### src/rtl/seq_alu_param.sv
// Sequential ALU: operands arrive LS-chunk first over an NIB_W-bit bus, then one opcode beat;
// result and NZCV flags are held under a valid/ready handshake. Define SEQ_ALU_MUL_EN for the shift-add multiplier (opcode C).
module seq_alu_param #(
    parameter int DATA_W = 8,
    parameter int NIB_W  = 4
) (
    input  logic              clk,
    input  logic              reset,
    input  logic              in_valid,
    input  logic [NIB_W-1:0]  in_data,
    output logic              in_ready,
    output logic              out_valid,
    input  logic              out_ready,
    output logic [DATA_W-1:0] result,
    output logic [3:0]        flags,
    output logic              busy
);

    localparam int BEATS = DATA_W / NIB_W;
    localparam int CNT_W = (BEATS > 1) ? $clog2(BEATS) : 1;
    localparam int SH_W  = $clog2(DATA_W);
    localparam int MSB   = DATA_W - 1;
    localparam logic [CNT_W-1:0] LAST_BEAT = CNT_W'(BEATS - 1);

    // state | meaning: LOAD_A/LOAD_B operand chunks, LOAD_OP opcode, EXEC compute, MUL_RUN shift-add, DONE hold result
    typedef enum logic [2:0] {
        S_LOAD_A,
        S_LOAD_B,
        S_LOAD_OP,
        S_EXEC,
`ifdef SEQ_ALU_MUL_EN
        S_MUL_RUN,
`endif
        S_DONE
    } state_t;

    state_t              state_q, state_d;
    logic [CNT_W-1:0]    cnt_q, cnt_d;
    logic [DATA_W-1:0]   a_q, a_d;
    logic [DATA_W-1:0]   b_q, b_d;
    logic [3:0]          op_q, op_d;
    logic [DATA_W-1:0]   result_q, result_d;
    logic [3:0]          flags_q, flags_d;
    logic                out_valid_q, out_valid_d;

`ifdef SEQ_ALU_MUL_EN
    logic [SH_W-1:0]     mul_cnt_q, mul_cnt_d;
    logic [2*DATA_W-1:0] mul_acc_q, mul_acc_d;
    logic [2*DATA_W-1:0] mul_mcand_q, mul_mcand_d;
    logic [DATA_W-1:0]   mul_mplier_q, mul_mplier_d;
    logic [2*DATA_W-1:0] acc_next;
`endif

    logic [DATA_W-1:0]        alu_res;
    logic [3:0]               alu_flags;
    logic [DATA_W:0]          sum, diff, shl_ext, shr_ext;
    logic signed [DATA_W:0]   asr_src, asr_ext;
    logic [SH_W-1:0]          sh;
    logic                     add_v, sub_v, c_bit, v_bit, is_cmp;

    always_comb begin
        sum     = {1'b0, a_q} + {1'b0, b_q};
        diff    = {1'b0, a_q} - {1'b0, b_q};
        sh      = b_q[SH_W-1:0];
        shl_ext = {1'b0, a_q} << sh;
        shr_ext = {a_q, 1'b0} >> sh;
        asr_src = {a_q, 1'b0};
        asr_ext = asr_src >>> sh;
        add_v   = (a_q[MSB] == b_q[MSB]) && (sum[MSB] != a_q[MSB]);
        sub_v   = (a_q[MSB] != b_q[MSB]) && (diff[MSB] != a_q[MSB]);
        alu_res = sum[DATA_W-1:0];
        c_bit   = sum[DATA_W];
        v_bit   = add_v;
        is_cmp  = 1'b0;
        case (op_q)
            4'h1: begin alu_res = diff[DATA_W-1:0]; c_bit = diff[DATA_W]; v_bit = sub_v; end
            4'h2: begin alu_res = a_q & b_q;    c_bit = 1'b0; v_bit = 1'b0; end
            4'h3: begin alu_res = a_q | b_q;    c_bit = 1'b0; v_bit = 1'b0; end
            4'h4: begin alu_res = ~a_q;         c_bit = 1'b0; v_bit = 1'b0; end
            4'h5: begin alu_res = ~(a_q & b_q); c_bit = 1'b0; v_bit = 1'b0; end
            4'h6: begin alu_res = ~(a_q | b_q); c_bit = 1'b0; v_bit = 1'b0; end
            4'h7: begin alu_res = a_q ^ b_q;    c_bit = 1'b0; v_bit = 1'b0; end
            // shifts carry out the last bit that fell off; a zero shift leaves it 0
            4'h8: begin alu_res = shl_ext[DATA_W-1:0]; c_bit = shl_ext[DATA_W]; v_bit = 1'b0; end
            4'h9: begin alu_res = shr_ext[DATA_W:1];   c_bit = shr_ext[0];      v_bit = 1'b0; end
            4'hA: begin alu_res = asr_ext[DATA_W:1];   c_bit = asr_ext[0];      v_bit = 1'b0; end
            4'hB: begin alu_res = a_q; c_bit = diff[DATA_W]; v_bit = sub_v; is_cmp = 1'b1; end
            default: ;
        endcase
        alu_flags = {is_cmp ? diff[MSB] : alu_res[MSB],
                     is_cmp ? (a_q == b_q) : (alu_res == '0),
                     c_bit, v_bit};
    end

    always_comb begin
        state_d     = state_q;
        cnt_d       = cnt_q;
        a_d         = a_q;
        b_d         = b_q;
        op_d        = op_q;
        result_d    = result_q;
        flags_d     = flags_q;
        out_valid_d = out_valid_q;
`ifdef SEQ_ALU_MUL_EN
        mul_cnt_d    = mul_cnt_q;
        mul_acc_d    = mul_acc_q;
        mul_mcand_d  = mul_mcand_q;
        mul_mplier_d = mul_mplier_q;
        acc_next     = mul_acc_q + (mul_mplier_q[0] ? mul_mcand_q : '0);
`endif
        case (state_q)
            S_LOAD_A, S_LOAD_B: begin
                if (in_valid) begin
                    for (int k = 0; k < BEATS; k++) begin
                        if (cnt_q == CNT_W'(k)) begin
                            if (state_q == S_LOAD_A) a_d[k*NIB_W +: NIB_W] = in_data;
                            else                     b_d[k*NIB_W +: NIB_W] = in_data;
                        end
                    end
                    if (cnt_q == LAST_BEAT) begin
                        cnt_d   = '0;
                        state_d = (state_q == S_LOAD_A) ? S_LOAD_B : S_LOAD_OP;
                    end else begin
                        cnt_d = cnt_q + 1'b1;
                    end
                end
            end
            S_LOAD_OP: begin
                if (in_valid) begin
                    op_d    = in_data[3:0];
                    state_d = S_EXEC;
                end
            end
            S_EXEC: begin
`ifdef SEQ_ALU_MUL_EN
                if (op_q == 4'hC) begin
                    mul_cnt_d    = '0;
                    mul_acc_d    = '0;
                    mul_mcand_d  = {{DATA_W{1'b0}}, a_q};
                    mul_mplier_d = b_q;
                    state_d      = S_MUL_RUN;
                end else begin
                    result_d    = alu_res;
                    flags_d     = alu_flags;
                    out_valid_d = 1'b1;
                    state_d     = S_DONE;
                end
`else
                result_d    = alu_res;
                flags_d     = alu_flags;
                out_valid_d = 1'b1;
                state_d     = S_DONE;
`endif
            end
`ifdef SEQ_ALU_MUL_EN
            S_MUL_RUN: begin
                mul_acc_d    = acc_next;
                mul_mcand_d  = mul_mcand_q << 1;
                mul_mplier_d = mul_mplier_q >> 1;
                mul_cnt_d    = mul_cnt_q + 1'b1;
                if (mul_cnt_q == SH_W'(DATA_W - 1)) begin
                    result_d    = acc_next[DATA_W-1:0];
                    flags_d     = {acc_next[MSB], (acc_next[DATA_W-1:0] == '0),
                                   |acc_next[2*DATA_W-1:DATA_W], 1'b0};
                    out_valid_d = 1'b1;
                    state_d     = S_DONE;
                end
            end
`endif
            S_DONE: begin
                if (out_ready) begin
                    out_valid_d = 1'b0;
                    state_d     = S_LOAD_A;
                end
            end
            default: state_d = S_LOAD_A;
        endcase
    end

    always_ff @(posedge clk) begin
        if (reset) begin
            state_q     <= S_LOAD_A;
            cnt_q       <= '0;
            a_q         <= '0;
            b_q         <= '0;
            op_q        <= '0;
            result_q    <= '0;
            flags_q     <= '0;
            out_valid_q <= 1'b0;
`ifdef SEQ_ALU_MUL_EN
            mul_cnt_q    <= '0;
            mul_acc_q    <= '0;
            mul_mcand_q  <= '0;
            mul_mplier_q <= '0;
`endif
        end else begin
            state_q     <= state_d;
            cnt_q       <= cnt_d;
            a_q         <= a_d;
            b_q         <= b_d;
            op_q        <= op_d;
            result_q    <= result_d;
            flags_q     <= flags_d;
            out_valid_q <= out_valid_d;
`ifdef SEQ_ALU_MUL_EN
            mul_cnt_q    <= mul_cnt_d;
            mul_acc_q    <= mul_acc_d;
            mul_mcand_q  <= mul_mcand_d;
            mul_mplier_q <= mul_mplier_d;
`endif
        end
    end

    assign in_ready  = (state_q == S_LOAD_A) || (state_q == S_LOAD_B) || (state_q == S_LOAD_OP);
    assign out_valid = out_valid_q;
    assign result    = result_q;
    assign flags     = flags_q;
    assign busy      = (state_q != S_LOAD_A) || (cnt_q != '0);

endmodule

### config.mk
export PLATFORM = asap7
export DESIGN_NAME = seq_alu_param
export DESIGN_NICKNAME = d
export VERILOG_FILES = /design/src/rtl/seq_alu_param.sv
export SDC_FILE = /design/constraint.sdc
export NUM_CORES = 1
export LEC_CHECK = 0
export ABC_AREA = 1
export ABC_CLOCK_PERIOD_IN_PS = 1090
export BUFFER_PORTS_ARGS = -buffer_cell BUFx2_ASAP7_75t_R
export CELL_PAD_IN_SITES_DETAIL_PLACEMENT = 0
export CELL_PAD_IN_SITES_GLOBAL_PLACEMENT = 1
export CORE_MARGIN = 1
export CORE_UTILIZATION = 53
export CORNER = TC
export CTS_CLUSTER_DIAMETER = 5
export DETAILED_ROUTE_END_ITERATION = 8
export PLACE_DENSITY_LB_ADDON = 0.1
export RECOVER_POWER = 50
export SYNTH_ARGS = -nofsm -noshare
export SYNTH_HDL_FRONTEND = slang
export SYNTH_SLANG_ARGS = --single-unit
### constraint.sdc
# times in ps, capacitances in fF
create_clock -name clk -period 1090 [get_ports clk]
set_input_delay 272.5 -clock clk [delete_from_list [all_inputs] [get_ports clk]]
set_output_delay 272.5 -clock clk [all_outputs]
set_load 2 [all_outputs]
### asap7_excerpts/config.mk
# Excerpt of asap7/config.mk
# A value set with ?= is a default, which the design's own settings replace.
export DONT_USE_CELLS          = *x1p*_ASAP7* *xp*_ASAP7*
export DONT_USE_CELLS          += SDF* ICG*
export IO_PLACER_H             ?= M4
export IO_PLACER_V             ?= M5
export PLACE_DENSITY ?= 0.60
export MIN_ROUTING_LAYER       ?= M2
export MIN_CLK_ROUTING_LAYER   ?= M4
export MAX_ROUTING_LAYER       ?= M7
### asap7_excerpts/tech.lef
# Excerpt of asap7/lef/asap7_tech_1x_201209.lef
LAYER M2
  TYPE ROUTING ;
  DIRECTION HORIZONTAL ;
  WIDTH 0.018 ;
  PITCH 0.045 0.036 ;
END M2
LAYER M3
  TYPE ROUTING ;
  DIRECTION VERTICAL ;
  PITCH 0.036 ;
  WIDTH 0.018 ;
END M3
LAYER M4
  TYPE ROUTING ;
  DIRECTION HORIZONTAL ;
  PITCH 0.048 ;
  WIDTH 0.024 ;
END M4
LAYER M5
  TYPE ROUTING ;
  DIRECTION VERTICAL ;
  PITCH 0.048 ;
  WIDTH 0.024 ;
END M5
LAYER M6
  TYPE ROUTING ;
  DIRECTION HORIZONTAL ;
  PITCH 0.064 ;
  WIDTH 0.032 ;
END M6
LAYER M7
  TYPE ROUTING ;
  DIRECTION VERTICAL ;
  PITCH 0.064 ;
  WIDTH 0.032 ;
  TYPE ROUTING ;
  DIRECTION VERTICAL ;
END M7
# Excerpt of asap7/lef/asap7sc7p5t_28_R_1x_220121a.lef
SITE asap7sc7p5t
  CLASS CORE ;
  SIZE 0.054 BY 0.270 ;
END asap7sc7p5t
### asap7_excerpts/setRC.tcl
# Excerpt of asap7/setRC.tcl
# kohm/um and fF/um, for estimates until the routed wires are extracted.
set_layer_rc -layer M2 -resistance 4.62311E-02 -capacitance 1.84542E-01
set_layer_rc -layer M3 -resistance 3.63251E-02 -capacitance 1.53955E-01
set_layer_rc -layer M4 -resistance 2.03083E-02 -capacitance 1.89434E-01
set_layer_rc -layer M5 -resistance 1.93005E-02 -capacitance 1.71593E-01
set_layer_rc -layer M6 -resistance 1.18619E-02 -capacitance 1.76146E-01
set_layer_rc -layer M7 -resistance 1.25311E-02 -capacitance 1.47030E-01
set_wire_rc -signal -resistance 3.23151E-02 -capacitance 1.73323E-01
set_wire_rc -clock -resistance 5.13971E-02 -capacitance 1.44549E-01
### asap7_excerpts/cells.lib
/* An excerpt, not the whole library; the values are those that the flow read. It holds, for a
   selection of cell families, the type with the most instances after synthesis (run 1). Some cells
   of the worst setup path after layout (run 1) are included. Delay tables are given for some arcs
   of that path, cut to the rows and columns near its slews and loads. Where several tables fit an
   arc's edges, the slowest sets its delay; tables that set no delay on this path are left out. All
   files have the units and conditions of the first. Everything else is left out. */
/* asap7/lib/NLDM/asap7sc7p5t_AO_RVT_TT_nldm_211120.lib.gz */
library (asap7sc7p5t_AO_RVT_TT_nldm_211120) {
  delay_model : table_lookup;
  capacitive_load_unit (1,ff);
  leakage_power_unit : "1pW";
  time_unit : "1ps";
  voltage_unit : "1V";
  nom_temperature : 25;
  nom_voltage : 0.7;
  operating_conditions (PVT_0P7V_25C) {
    process : 1;
    temperature : 25;
    voltage : 0.7;
  }
  lu_table_template (delay_template_7x7_x1) {
    variable_1 : input_net_transition;
    variable_2 : total_output_net_capacitance;
  }
  cell (AOI21x1_ASAP7_75t_R) {
    area : 0.11664;
    leakage_power () {
      value : 126.959;
    }
    pin (Y) {
      direction : output;
      function : "(!A1 * !B) + (!A2 * !B)";
      timing () {
        related_pin : "A2";
        timing_sense : negative_unate;
        timing_type : combinational;
        cell_fall (delay_template_7x7_x1) {
          index_1 ("10, 20");
          index_2 ("0.36, 0.72, 1.44");
          values ( \
            "7.90629, 9.02455, 11.1392", \
            "9.68339, 10.9649, 13.3614" \
          );
        }
      }
    }
    pin (A1) {
      direction : input;
      capacitance : 1.11252;
    }
    pin (A2) {
      direction : input;
      capacitance : 0.963289;
    }
    pin (B) {
      direction : input;
      capacitance : 1.13437;
    }
  }
}
/* asap7/lib/NLDM/asap7sc7p5t_INVBUF_RVT_TT_nldm_220122.lib.gz */
library (asap7sc7p5t_INVBUF_RVT_TT_nldm_211120) {
  cell (INVx1_ASAP7_75t_R) {
    area : 0.04374;
    leakage_power () {
      value : 51.1588;
    }
    pin (Y) {
      direction : output;
      function : "!A";
    }
    pin (A) {
      direction : input;
      capacitance : 0.619928;
    }
  }
}
/* asap7/lib/NLDM/asap7sc7p5t_OA_RVT_TT_nldm_211120.lib.gz */
library (asap7sc7p5t_OA_RVT_TT_nldm_211120) {
  cell (OAI21x1_ASAP7_75t_R) {
    area : 0.11664;
    leakage_power () {
      value : 140.085;
    }
    pin (Y) {
      direction : output;
      function : "(!A1 * !A2) + (!B)";
    }
    pin (A1) {
      direction : input;
      capacitance : 1.1124;
    }
    pin (A2) {
      direction : input;
      capacitance : 0.952497;
    }
    pin (B) {
      direction : input;
      capacitance : 1.25069;
    }
  }
}
/* asap7/lib/NLDM/asap7sc7p5t_SEQ_RVT_TT_nldm_220123.lib */
library (asap7sc7p5t_SEQ_RVT_TT_nldm_220123) {
  lu_table_template (delay_template_7x7) {
    variable_1 : input_net_transition;
    variable_2 : total_output_net_capacitance;
  }
  cell (DFFHQNx1_ASAP7_75t_R) {
    area : 0.2916;
    pin (QN) {
      direction : output;
      function : "IQN";
      timing () {
        related_pin : "CLK";
        timing_sense : non_unate;
        timing_type : rising_edge;
        cell_rise (delay_template_7x7) {
          index_1 ("20, 40");
          index_2 ("11.52, 23.04");
          values ( \
            "101.628, 147.28", \
            "107.046, 152.682" \
          );
        }
      }
    }
    pin (CLK) {
      direction : input;
      capacitance : 0.474736;
    }
    pin (D) {
      direction : input;
      capacitance : 0.558822;
    }
    ff (IQN,IQNN) {
      clocked_on : "CLK";
      next_state : "!D";
    }
  }
}
/* asap7/lib/NLDM/asap7sc7p5t_SIMPLE_RVT_TT_nldm_211120.lib.gz */
library (asap7sc7p5t_SIMPLE_RVT_TT_nldm_211120) {
  lu_table_template (delay_template_7x7_x1) {
    variable_1 : input_net_transition;
    variable_2 : total_output_net_capacitance;
  }
  cell (FAx1_ASAP7_75t_R) {
    area : 0.20412;
    pin (CON) {
      direction : output;
      function : "(!A * !B) + (!A * !CI) + (!B * !CI)";
      timing () {
        related_pin : "CI";
        timing_sense : negative_unate;
        timing_type : combinational;
        when : "(A * !B)";
        cell_fall (delay_template_7x7_x1) {
          index_1 ("80, 160");
          index_2 ("2.88, 5.76, 11.52");
          values ( \
            "50.0536, 68.5818, 101.608", \
            "65.5858, 90.7151, 128.481" \
          );
        }
      }
    }
    pin (SN) {
      direction : output;
      function : "(A * B * !CI) + (A * !B * CI) + (!A * B * CI) + (!A * !B * !CI)";
    }
    pin (A) {
      direction : input;
      capacitance : 1.82696;
    }
    pin (B) {
      direction : input;
      capacitance : 1.99671;
    }
    pin (CI) {
      direction : input;
      capacitance : 1.49446;
    }
  }
  cell (NAND2x1_ASAP7_75t_R) {
    area : 0.08748;
    leakage_power () {
      value : 91.2355;
    }
    pin (Y) {
      direction : output;
      function : "(!A) + (!B)";
    }
    pin (A) {
      direction : input;
      capacitance : 0.990183;
    }
    pin (B) {
      direction : input;
      capacitance : 0.990331;
    }
  }
  cell (NAND3x1_ASAP7_75t_R) {
    area : 0.16038;
    pin (Y) {
      direction : output;
      function : "(!A) + (!B) + (!C)";
      timing () {
        related_pin : "B";
        timing_sense : negative_unate;
        timing_type : combinational;
        cell_rise (delay_template_7x7_x1) {
          index_1 ("5, 10, 20");
          index_2 ("0.72, 1.44");
          values ( \
            "12.3234, 15.3164", \
            "13.9522, 16.9927", \
            "17.5412, 20.597" \
          );
        }
      }
    }
    pin (A) {
      direction : input;
      capacitance : 1.29358;
    }
    pin (B) {
      direction : input;
      capacitance : 1.26033;
    }
    pin (C) {
      direction : input;
      capacitance : 1.208;
    }
  }
  cell (NOR2x1_ASAP7_75t_R) {
    area : 0.08748;
    leakage_power () {
      value : 82.0628;
    }
    pin (Y) {
      direction : output;
      function : "(!A * !B)";
      timing () {
        related_pin : "B";
        timing_sense : negative_unate;
        timing_type : combinational;
        cell_fall (delay_template_7x7_x1) {
          index_1 ("10, 20, 40, 80");
          index_2 ("0.72, 1.44, 2.88");
          values ( \
            "9.06089, 11.5417, 16.4448", \
            "11.6821, 14.8341, 19.867", \
            "15.2783, 19.5744, 26.2043", \
            "20.1884, 25.9605, 35.1044" \
          );
        }
      }
    }
    pin (A) {
      direction : input;
      capacitance : 1.00136;
    }
    pin (B) {
      direction : input;
      capacitance : 1.01718;
    }
  }
}
**After elaboration in Yosys (flattened, before gate mapping)**

Index checks and enable logic that the tools add are counted.

- Bits of input ports: 8
- Bits in registers: 37
- Output and inout bits: 15

- Mux-type cells: 15
- Reduce and logical (&&, ||, !) cells: 21
- Shifts and indexed selects: 3
- Bitwise logic cells: 8
- Equal/unequal tests: 24
- $add $sub $neg: 3

Operator list:

| operator | number |
|---|---|
| $pmux 8 s11 | 1 |
| $not 8->8 | 3 |
| $reduce_and 4->1 | 5 |
| $eq 4x3->1 const B | 4 |
| $eq 4x4->1 const B | 4 |
| $mux 3 | 4 |
| $pmux 3 s4 | 1 |
| $add 8x8->9 | 1 |
| $reduce_or 9->1 | 1 |
| $shl 8x3->9 | 1 |
| $shr 9x3->9 | 1 |
| $sshr 9x3->9 | 1 |
| $sub 8x8->9 | 1 |
| $and 8x8->8 | 1 |
| $eq 4x2->1 const B | 2 |
| $eq 8x8->1 | 1 |
| $logic_not 8->1 | 1 |
| $ne 2x2->1 const B | 4 |
| $or 8x8->8 | 1 |
| $xor 8x8->8 | 1 |
| $eq 3x2->1 const B | 2 |
| $reduce_and 2->1 | 3 |
| $reduce_or 6->1 | 1 |
| $mux 1 | 5 |
| 16 further kinds | 24 |

**Longest topological paths before layout**

Gate-level depths: netlist (run 1).

- Depth after elaboration: 5
- Depth in mapped cells: 15
- Mapped depth without buffers: 14

**Least setup slack after synthesis (run 1)**

No wires, ideal clock.

- Path kind: input to register
- From: input port reset
- To: register a_q[0]
- Library setup time: 20.3 ps
- Stages on the path: 4
- Buffers on the path: 2
- Arrival: 398.8 ps
- Path slack: 670.9 ps
- Cells stage by stage: BUFx2 > INVx1 > BUFx2 > OA211x2

RTL lines:

| item | RTL line | RTL |
|---|---|---|
| from (decl) | 8 | `input logic reset,` |
| to (signal assigned) | 184 | `a_q <= '0;` |
| to (signal assigned) | 199 | `a_q <= a_d;` |
| to (decl) | 39 | `logic [DATA_W-1:0] a_q, a_d;` |

No word-level cell between the ends.

**Worst setup path after layout (run 1)**

- From: register b_q[1]
- To: register flags_q[2] (netlist: flags[2])

- Cells in the longest elaborated chain, start to end: 5
- Elaborated cells between the ends (all ways): 14

Ends and longest elaborated chain:

| item | RTL line | RTL |
|---|---|---|
| from (decl) | 40 | `logic [DATA_W-1:0] b_q, b_d;` |
| from (signal assigned) | 185 | `b_q <= '0;` |
| from (signal assigned) | 200 | `b_q <= b_d;` |
| branches (longest 4 deep; another with $add 8x8->9) | -- |  |
| $mux 1 * | 91 | `is_cmp ? (a_q == b_q) : (alu_res == '0),` |
| to (signal assigned) | 203 | `flags_q <= flags_d;` |
| to (decl) | 43 | `logic [3:0] flags_q, flags_d;` |

Every way passes the cells marked *.
A chain may end at the register's enable or synchronous reset.

**Use of the excerpt's cells after synthesis (run 1)**

Instances and area:

| library cell | number | area (um^2) |
|---|---|---|
| NAND2x1 | 111 | 9.710 |
| NOR2x1 | 78 | 6.823 |
| INVx1 | 71 | 3.106 |
| OAI21x1 | 49 | 5.715 |
| AOI21x1 | 40 | 4.666 |
| DFFHQNx1 | 37 | 10.789 |
| NAND3x1 | 19 | 3.047 |
| FAx1 | 3 | 0.612 |
| other types (24) | 204 | 21.841 |
| total | 612 | 66.310 |

**Worst setup path after layout (run 1), arc by arc**

With extracted wires. A load is pins plus wire; the timer also models wire resistance, so a delay can differ from the table's value at that load.

- Path kind: register to register
- Launch clock arrival: 57.2 ps

Arcs:

| library cell | timing arc | edges | input wire delay (ps) | slew at the input (ps) | fanout | output load (fF) | arc delay (ps) |
|---|---|---|---|---|---|---|---|
| DFFHQNx1 | CLK -> QN | rise -> rise | 0.0 | 21.2 | 21 | 22.25 | 142.7 |
| INVx1 | A -> Y | rise -> fall | 1.4 | 211.7 | 20 | 22.86 | 146.7 |
| FAx1 | B -> CON | fall -> rise | 5.1 | 198.9 | 2 | 2.63 | 85.1 |
| FAx1 | CI -> CON | rise -> fall | 0.3 | 102.3 | 3 | 3.84 | 61.1 |
| INVx1 | A -> Y | fall -> rise | 0.1 | 93.5 | 3 | 2.87 | 40.9 |
| AO21x1 | B -> Y | rise -> rise | 0.2 | 48.0 | 1 | 0.72 | 23.8 |
| AND3x1 | B -> Y | rise -> rise | 0.1 | 11.8 | 1 | 1.00 | 26.0 |
| NOR2x1 | A -> Y | rise -> fall | 0.0 | 16.8 | 1 | 1.25 | 14.6 |
| NAND3x1 | B -> Y | fall -> rise | 0.1 | 15.2 | 1 | 1.08 | 17.3 |
| NOR2x1 | B -> Y | rise -> fall | 0.1 | 28.7 | 2 | 2.06 | 19.3 |
| NAND2x1 | A -> Y | fall -> rise | 0.1 | 21.4 | 1 | 1.12 | 17.8 |
| NOR2x1 | B -> Y | rise -> fall | 0.1 | 18.7 | 1 | 0.96 | 12.4 |
| NAND2x1 | A -> Y | fall -> rise | 0.0 | 18.1 | 1 | 1.03 | 16.3 |
| AOI21x1 | A2 -> Y | rise -> fall | 0.1 | 17.3 | 1 | 0.59 | 10.0 |

- Arrival: 698.9 ps
- Required time: 1146.1 ps
- Path slack: 447.2 ps

==> results of run 1 <==
-- stage by stage --
step	instances	power [mW]	setup WS (ps)	hold slack [ps]
2_1_floorplan	612	0.156	671	56.5
3_3_place_gp	688	0.164	522	58.7
3_5_place_dp	688	0.165	514	58.9
4_1_cts	695	0.190	512	59.0
5_1_grt	695	0.197	423	60.1
6_report	695	0.190	447	58.2
-- placed cells by master, fill, tap and decap left out, types with 3 or more instances in the layout --
cell	count
AND3x1	12
INVx1	72
NAND2x2	12
OAI21x1	49
NAND3x1	19
AO21x1	31
AOI211x1	4
OA21x2	24
AND2x2	15
OA211x2	22
INVx3	3
BUFx4	5
NOR2x2	15
NOR2x1	78
BUFx2	22
INVx4	3
NOR3x1	5
NAND2x1	111
OR3x1	6
FAx1	3
AOI22x1	4
INVx2	10
AOI21x1	40
DFFHQNx1	37
-- synth_stat cells (2+ instances only) --
cell / instances / area share [%]
AND2x2: 15 / 2.0
AND3x1: 12 / 1.6
AND4x1: 2 / 0.31
AO21x1: 31 / 4.1
AO221x1: 2 / 0.44
AOI211x1: 4 / 1.1
AOI21x1: 40 / 7.0
AOI22x1: 4 / 0.88
BUFx2: 9 / 0.99
BUFx3: 8 / 1.1
BUFx6f: 10 / 2.2
DFFHQNx1: 37 / 16
FAx1: 3 / 0.92
INVx1: 71 / 4.7
INVx2: 11 / 0.97
INVx3: 2 / 0.22
INVx4: 3 / 0.40
NAND2x1: 111 / 15
NAND2x2: 12 / 2.6
NAND3x1: 19 / 4.6
NOR2x1: 78 / 10
NOR2x2: 15 / 3.3
NOR3x1: 5 / 1.2
OA211x2: 22 / 3.9
OA21x2: 24 / 3.7
OAI21x1: 49 / 8.6
OR2x2: 2 / 0.26
OR3x1: 6 / 0.79
XOR2x2: 2 / 0.48
-- how the worst min path moves through the flow --
stage	start	endpoint	slack [ps]
after floorplan	result[4]	result[4]	56
after global placement	result[4]	result[4]	59
after detailed placement	result[4]	result[4]	59
after CTS	result[4]	result[4]	59
after global routing	result[4]	result[4]	60
final	result[4]	result[4]	58
-- report_power, final --
| part | leakage (nW) | switching, mW | internal, mW |
|---|---|---|---|
| combinational | 54.1 | 0.0680 | 0.0364 |
| sequential | 8.18 | 0.0115 | 0.0473 |
| clock | 0.981 | 0.0138 | 0.0125 |
-- flip-flops by register name, summed over array words and instances (netlist names) --
name / cells
a_q: 8
cnt_q: 1
out_valid: 1
op_q: 4
b_q: 8
flags: 4
result: 8
state_q: 3
-- layer usage --
layer,track usage [%],up-vias
M6,0,0
M5,1.94,0
M3,21.0,246
M1,-,1977
M7,0,-
M4,2.69,29
M2,26.2,2637
-- cells by family after synthesis --
group           share of synthesized area (%)
simple gates                             42.0
compound gates                           29.7
buf+inv                                  10.7
flops                                    16.3
fa+ha+maj                               0.923
xor+xnor                                0.484
-- area by class of cell --
cell class                      count  share of cell area (%)
Clock buffer                        6                    1.05
Sequential cell                    37                    15.8
Inverter                           87                    6.08
Multi-Input combinational cell    460                    71.1
Timing Repair Buffer               22                    2.35
Clock inverter                      1                   0.107
Tap cell                           82                    3.51
==> summary.md, run 1 <==
| Metric | Value |
|---|---|
| CTS Sinks | `37` |
| Clock root buffer | `BUFx4` |
| Via density | `7.03` |
| Final period utilization | `59.0%` |
| Die X-Extent | `13.2 um` |
| H-tree Lvls | `2` |
| M2 WL | `634 um` |
| Post-synthesis sequential area ratio | `16.3%` |
| Seq. cell area | `10.8 um^2` |
| Max_cap viols | `0` |
| Reg-to-Reg Start | `b_q[1]` |
| Arrival time at the worst endpoint | `699 ps` |
| Slowest-stage cell, CP | `INVx1` |
| I/O pins | `23` |
| Critical path depth | `13` |
| Nets | `624` |
| Outcome | `complete, no violations` |
| Layout area overhead | `2.77%` |
| Synth cell types | `32` |
| Largest net degree at the start of global routing | `29` |
| Antenna cell count | `0` |
| Hold Path Stages | `1` |
| Max Slew Vio Count | `0` |
| Worst-path cell chain | `INVx1 > FAx1 > FAx1 > INVx1 > AO21x1 > AND3x1 > NOR2x1 > NAND3x1 > NOR2x1 > NAND2x1 > NOR2x1 > NAND2x1 > AOI21x1` |
| # rows | `41` |
| Worst-path fanout max | `21` |
| YS warnings | `1` |
| Post-DP Area | `67.4 um^2` |
| Cell area after synthesis | `66.3 um^2` |
| Vias | `4889` |
| Seq cells post-synth | `37` |
| Cts hold-fix bufs | `0` |
| Worst setup path endpoint | `flags[2]` |
| Worst hold path class | `reg -> reg` |
| Clk_skew | `4.19 ps` |
| Wirelength per Cell | `2.15 um` |
| CTS tree | `built` |
| Crit-path most repeated cell | `NOR2x1` |
| Worst-Margin Slew | `231 ps` |
| Worst Path Required | `1146 ps` |
| Fmax | `1.56 GHz` |
| Die area | `174 um^2` |
| Unrepaired setup endpoints after global routing | `false` |
| Final setup TNS | `0 ps` |
| GPL Wtd Cong | `0.612` |
| Fraction of layout cells with a size suffix above 1 | `22.2%` |
| Pwr Density | `2780 mW/mm^2` |
| CP peak stage delay | `147 ps` |
| Mapped Nets | `623` |
| Port bufs | `22` |
| M3 WL post-DR | `720 um` |
| Syn Area/Cell | `0.108 um^2` |
| Setup violators final | `0` |
| FF-to-FF setup slack | `447 ps` |
| Core Box Area | `123 um^2` |
| RR Endpoint | `flags[2]` |
| Die H | `13.2 um` |
| Endpoint type of the worst setup path | `flip-flop` |
| Initial Utilization | `53.8%` |
| Peak VDD IR | `0.00131 V` |
| M4 Wirelength | `114 um` |
| Post-CTS setup buffers | `0` |
| Dpl hpwl | `1240 um` |
| Worst skew pair latency | `58 ps` |
| # DRC | `0` |
| Worst slew margin | `27.9%` |
| Clk buf depth | `2` |
| Post-Layout Inst Area | `68.1 um^2` |
| Clk slew on worst S/H paths | `24 ps` |
| Finished Core Util | `55.3%` |
| Vias in the first global route | `4355` |
| Critical path origin | `b_q[1]` |
| CP top delay family | `buffers and inverters` |
| Critical path startpoint category | `flip-flop` |
| Post-CTS Resized | `0` |
| Global-route wire length before repair | `2320 um` |
| Area of the multi-input gates | `48.4 um^2` |
| GRT Util Overall | `10.7%` |
| DR pass1 iterations | `4` |
| Minimum clock period | `643 ps` |
| Mapped Cells | `612` |
| Critical path class | `reg -> reg` |
| Worst path bufs/invs | `2` |
| Prevailing post-synth register cell | `DFFHQNx1` |
| Async SR Flop Fraction | `0%` |
| DR top layer | `M5` |
| Initial DRC Count | `65` |
| R2r worst-path depth | `13` |
| TritonCTS Buffers | `5` |
| Fin. Hold Viols | `0` |
| Post-route antenna net violation count | `0` |
| Leak Pwr | `63.3 nW` |
| Fill cell count | `697` |
| Final wirelength | `1490 um` |
| Grt ovf | `0` |
(Power assumes the default switching activity.)
==> run 2, diff against run 1 <==
- ABC_CLOCK_PERIOD_IN_PS: 1090 -> 522
- CORE_UTILIZATION: 53 -> 44
- clock period: 1090 -> 522 ps (I/O delays scaled with it)
==> run 2 against run 1 <==
  * Die area rose by 17%
  * Clock power rose by 150%
  * Via count rose by 1.3%
  * Setup slack got worse by 350 ps
  * Sequential power rose by 100%
  * Sequential share of layout area fell by 0.20 points
  * Design area rose by 1.3%
  * Sequential cell count did not move
  * First-iteration DRC count rose by 15%
  * Largest cell class unchanged
  * Largest power group unchanged
==> summary.md, run 2 (synthesis results as in run 1) <==
| Metric | Value |
|---|---|
| Outcome | `complete, no violations` |
| Largest net degree at the start of global routing | `29 (unchanged)` |
| Arrival time at the worst endpoint | `482 ps (-217 ps)` |
| Fmax | `2.35 GHz (+51%)` |
| Clk_skew | `4.22 ps (+0.0232 ps)` |
| Via density | `6.99 (-0.67%)` |
| Seq. cell area | `10.8 um^2 (unchanged)` |
| Fraction of layout cells with a size suffix above 1 | `23.1% (+0.92 points)` |
| Max Slew Vio Count | `0 (unchanged)` |
| Worst hold path class | `reg -> reg` |
| Peak VDD IR | `0.00139 V (+5.7%)` |
| Worst slew margin | `45.1% (+17 points)` |
| GRT Util Overall | `9.70% (-0.95 points)` |
| Initial DRC Count | `75 (+15%)` |
| Hold Worst Slack | `59.3 ps (+1.11 ps)` |
| Final setup TNS | `0 ps (unchanged)` |
| Clock root buffer | `BUFx4` |
| Leak Pwr | `64.5 nW (+1.9%)` |
| Area of the multi-input gates | `48.4 um^2 (unchanged)` |
| Max_cap viols | `0 (unchanged)` |
| Port bufs | `22 (unchanged)` |
| H-tree Lvls | `2 (unchanged)` |
| Unrepaired setup endpoints after global routing | `false` |
| Grt ovf | `0 (unchanged)` |
| Initial Utilization | `44.7% (-9.1 points)` |
| I/O pins | `23 (unchanged)` |
| Clk slew on worst S/H paths | `25 ps (about the same)` |
| Minimum clock period | `426 ps (-217 ps)` |
| Hold path endpoint | `result[4]` |
| Hold Path Stages | `1 (unchanged)` |
| Global-route wire length before repair | `2450 um (+5.6%)` |
| GPL Wtd Cong | `0.595 (-2.8%)` |
| Final wirelength | `1600 um (+7.2%)` |
| # rows | `45 (+9.8%)` |
| Inst Count DP | `701 (+1.9%)` |
| Dpl hpwl | `1340 um (+7.7%)` |
| Finished Layout Cells | `709 (+2.0%)` |
| Layout area overhead | `4.09%` |
| Post-route antenna net violation count | `0 (unchanged)` |
| DR pass1 iterations | `3 (-1)` |
| Post-route setup slack | `95.8 ps (-351 ps)` |
| TritonCTS Buffers | `5 (unchanged)` |
| Worst-path fanout max | `8 (-62%)` |
| Worst skew pair latency | `58 ps (about the same)` |
| Fill cell count | `835 (+20%)` |
| Hold_sp | `result[4]` |
| Critical path class | `reg -> reg` |
| R2r worst-path depth | `13 (unchanged)` |
| Most frequent cells in the layout | `111 x NAND2x1, 78 x NOR2x1, 71 x INVx1` |
| Die X-Extent | `14.3 um (+8.3%)` |
| Vias in the first global route | `4495 (+3.2%)` |
| RR Endpoint | `flags[2]` |
| Fin. Hold Viols | `0 (unchanged)` |
| Clk buf depth | `2 (unchanged)` |
| Worst-Margin Slew | `176 ps (-55.3 ps)` |
| CTS Sinks | `37 (unchanged)` |
| Vias | `4954 (+1.3%)` |
| Cts hold-fix bufs | `0 (unchanged)` |
| Setup violators final | `0 (unchanged)` |
| Die H | `14.3 um (+8.3%)` |
| FF-to-FF setup slack | `96 ps (-351 ps)` |
| Worst Path Required | `578 ps (-568 ps)` |
| Commonest non-fill, non-tap cell in the layout | `NAND2x1` |
| Reg-to-Reg Start | `a_q[1]` |
| Endpoint type of the worst setup path | `flip-flop` |
| Wirelength per Cell | `2.26 um (+5.0%)` |
| # DRC | `0 (unchanged)` |
| Pwr Density | `5930 mW/mm^2 (+110%)` |
| Antenna cell count | `0 (unchanged)` |
| Final period utilization | `81.6% (+23 points)` |
| Post-CTS setup buffers | `0 (unchanged)` |
| Die area | `204 um^2 (+17%)` |
| Core Box Area | `148 um^2 (+20%)` |
| Post-CTS Resized | `0 (unchanged)` |
| Pre-CTS setup slack | `101 ps (-413 ps)` |
| Nets | `629 (+0.80%)` |
| Critical path startpoint category | `flip-flop` |
| CTS tree | `built` |
==> run 2: cell types whose count changed in the layout (fill, tap and decap cells not counted) <==
cell,before,now
BUFx3,0,4
BUFx2,22,24
BUFx10,1,2
INVx1,72,71
INVx2,10,11
INVx3,3,2
==> run 2: area by class of cell <==
cell class                      count  area share, %
Tap cell                           90           3.80
Inverter                           87           6.02
Timing Repair Buffer               27           2.94
Sequential cell                    37           15.6
Clock buffer                        8           1.44
Multi-Input combinational cell    460           70.2
==> run 2: metal layers <==
metal  vias to the layer above  routed length [um]  GRT usage (%)
M1                        1988                   -              -
M2                        2735                 679           23.7
M3                         207                 784           19.1
M4                          24                 109           2.16
M5                           0                  27           1.87
M6                           0                   0              0
M7                           -                   0              0
==> run 2: worst max path at each step <==
stage | cells past startpoint | slack, ps | end | from
3_3_place_gp | 13 | 106 | flags[2] | a_q[1]
2_1_floorplan | 14 | 115 | flags[2] | b_q[1]
3_5_place_dp | 13 | 101 | flags[2] | a_q[1]
5_1_grt | 13 | 83 | flags[2] | a_q[1]
6_report | 13 | 96 | flags[2] | a_q[1]
4_1_cts | 13 | 100 | flags[2] | a_q[1]
==> run 2: per-stage QoR <==
stage | util (%) | area, um^2 | power, mW
floorplan | - | 66.3 | 0.326
global placement | 45.9 | 68.0 | 0.347
global route | 46.5 | 69.0 | 0.425
CTS | 46.6 | 69.0 | 0.410
detailed placement | 45.9 | 68.0 | 0.347
finish | 46.5 | 69.0 | 0.409
==> run 2: critical path, stage by stage (launching register included) <==
cell and delay [ps]:
DFFHQNx1 93, INVx2 30, FAx1 45, FAx1 54, INVx1 43, AO21x1 24
AND3x1 26, NOR2x1 15, NAND3x1 17, NOR2x1 19, NAND2x1 18, NOR2x1 13
NAND2x1 17, AOI21x1 10
==> run 2: report_power, final <==
group	internal (mW)	switching, mW	total, mW
Combinational	0.0769	0.148	0.225
Sequential	0.0988	0.0209	0.120
Clock	0.0352	0.0300	0.0652
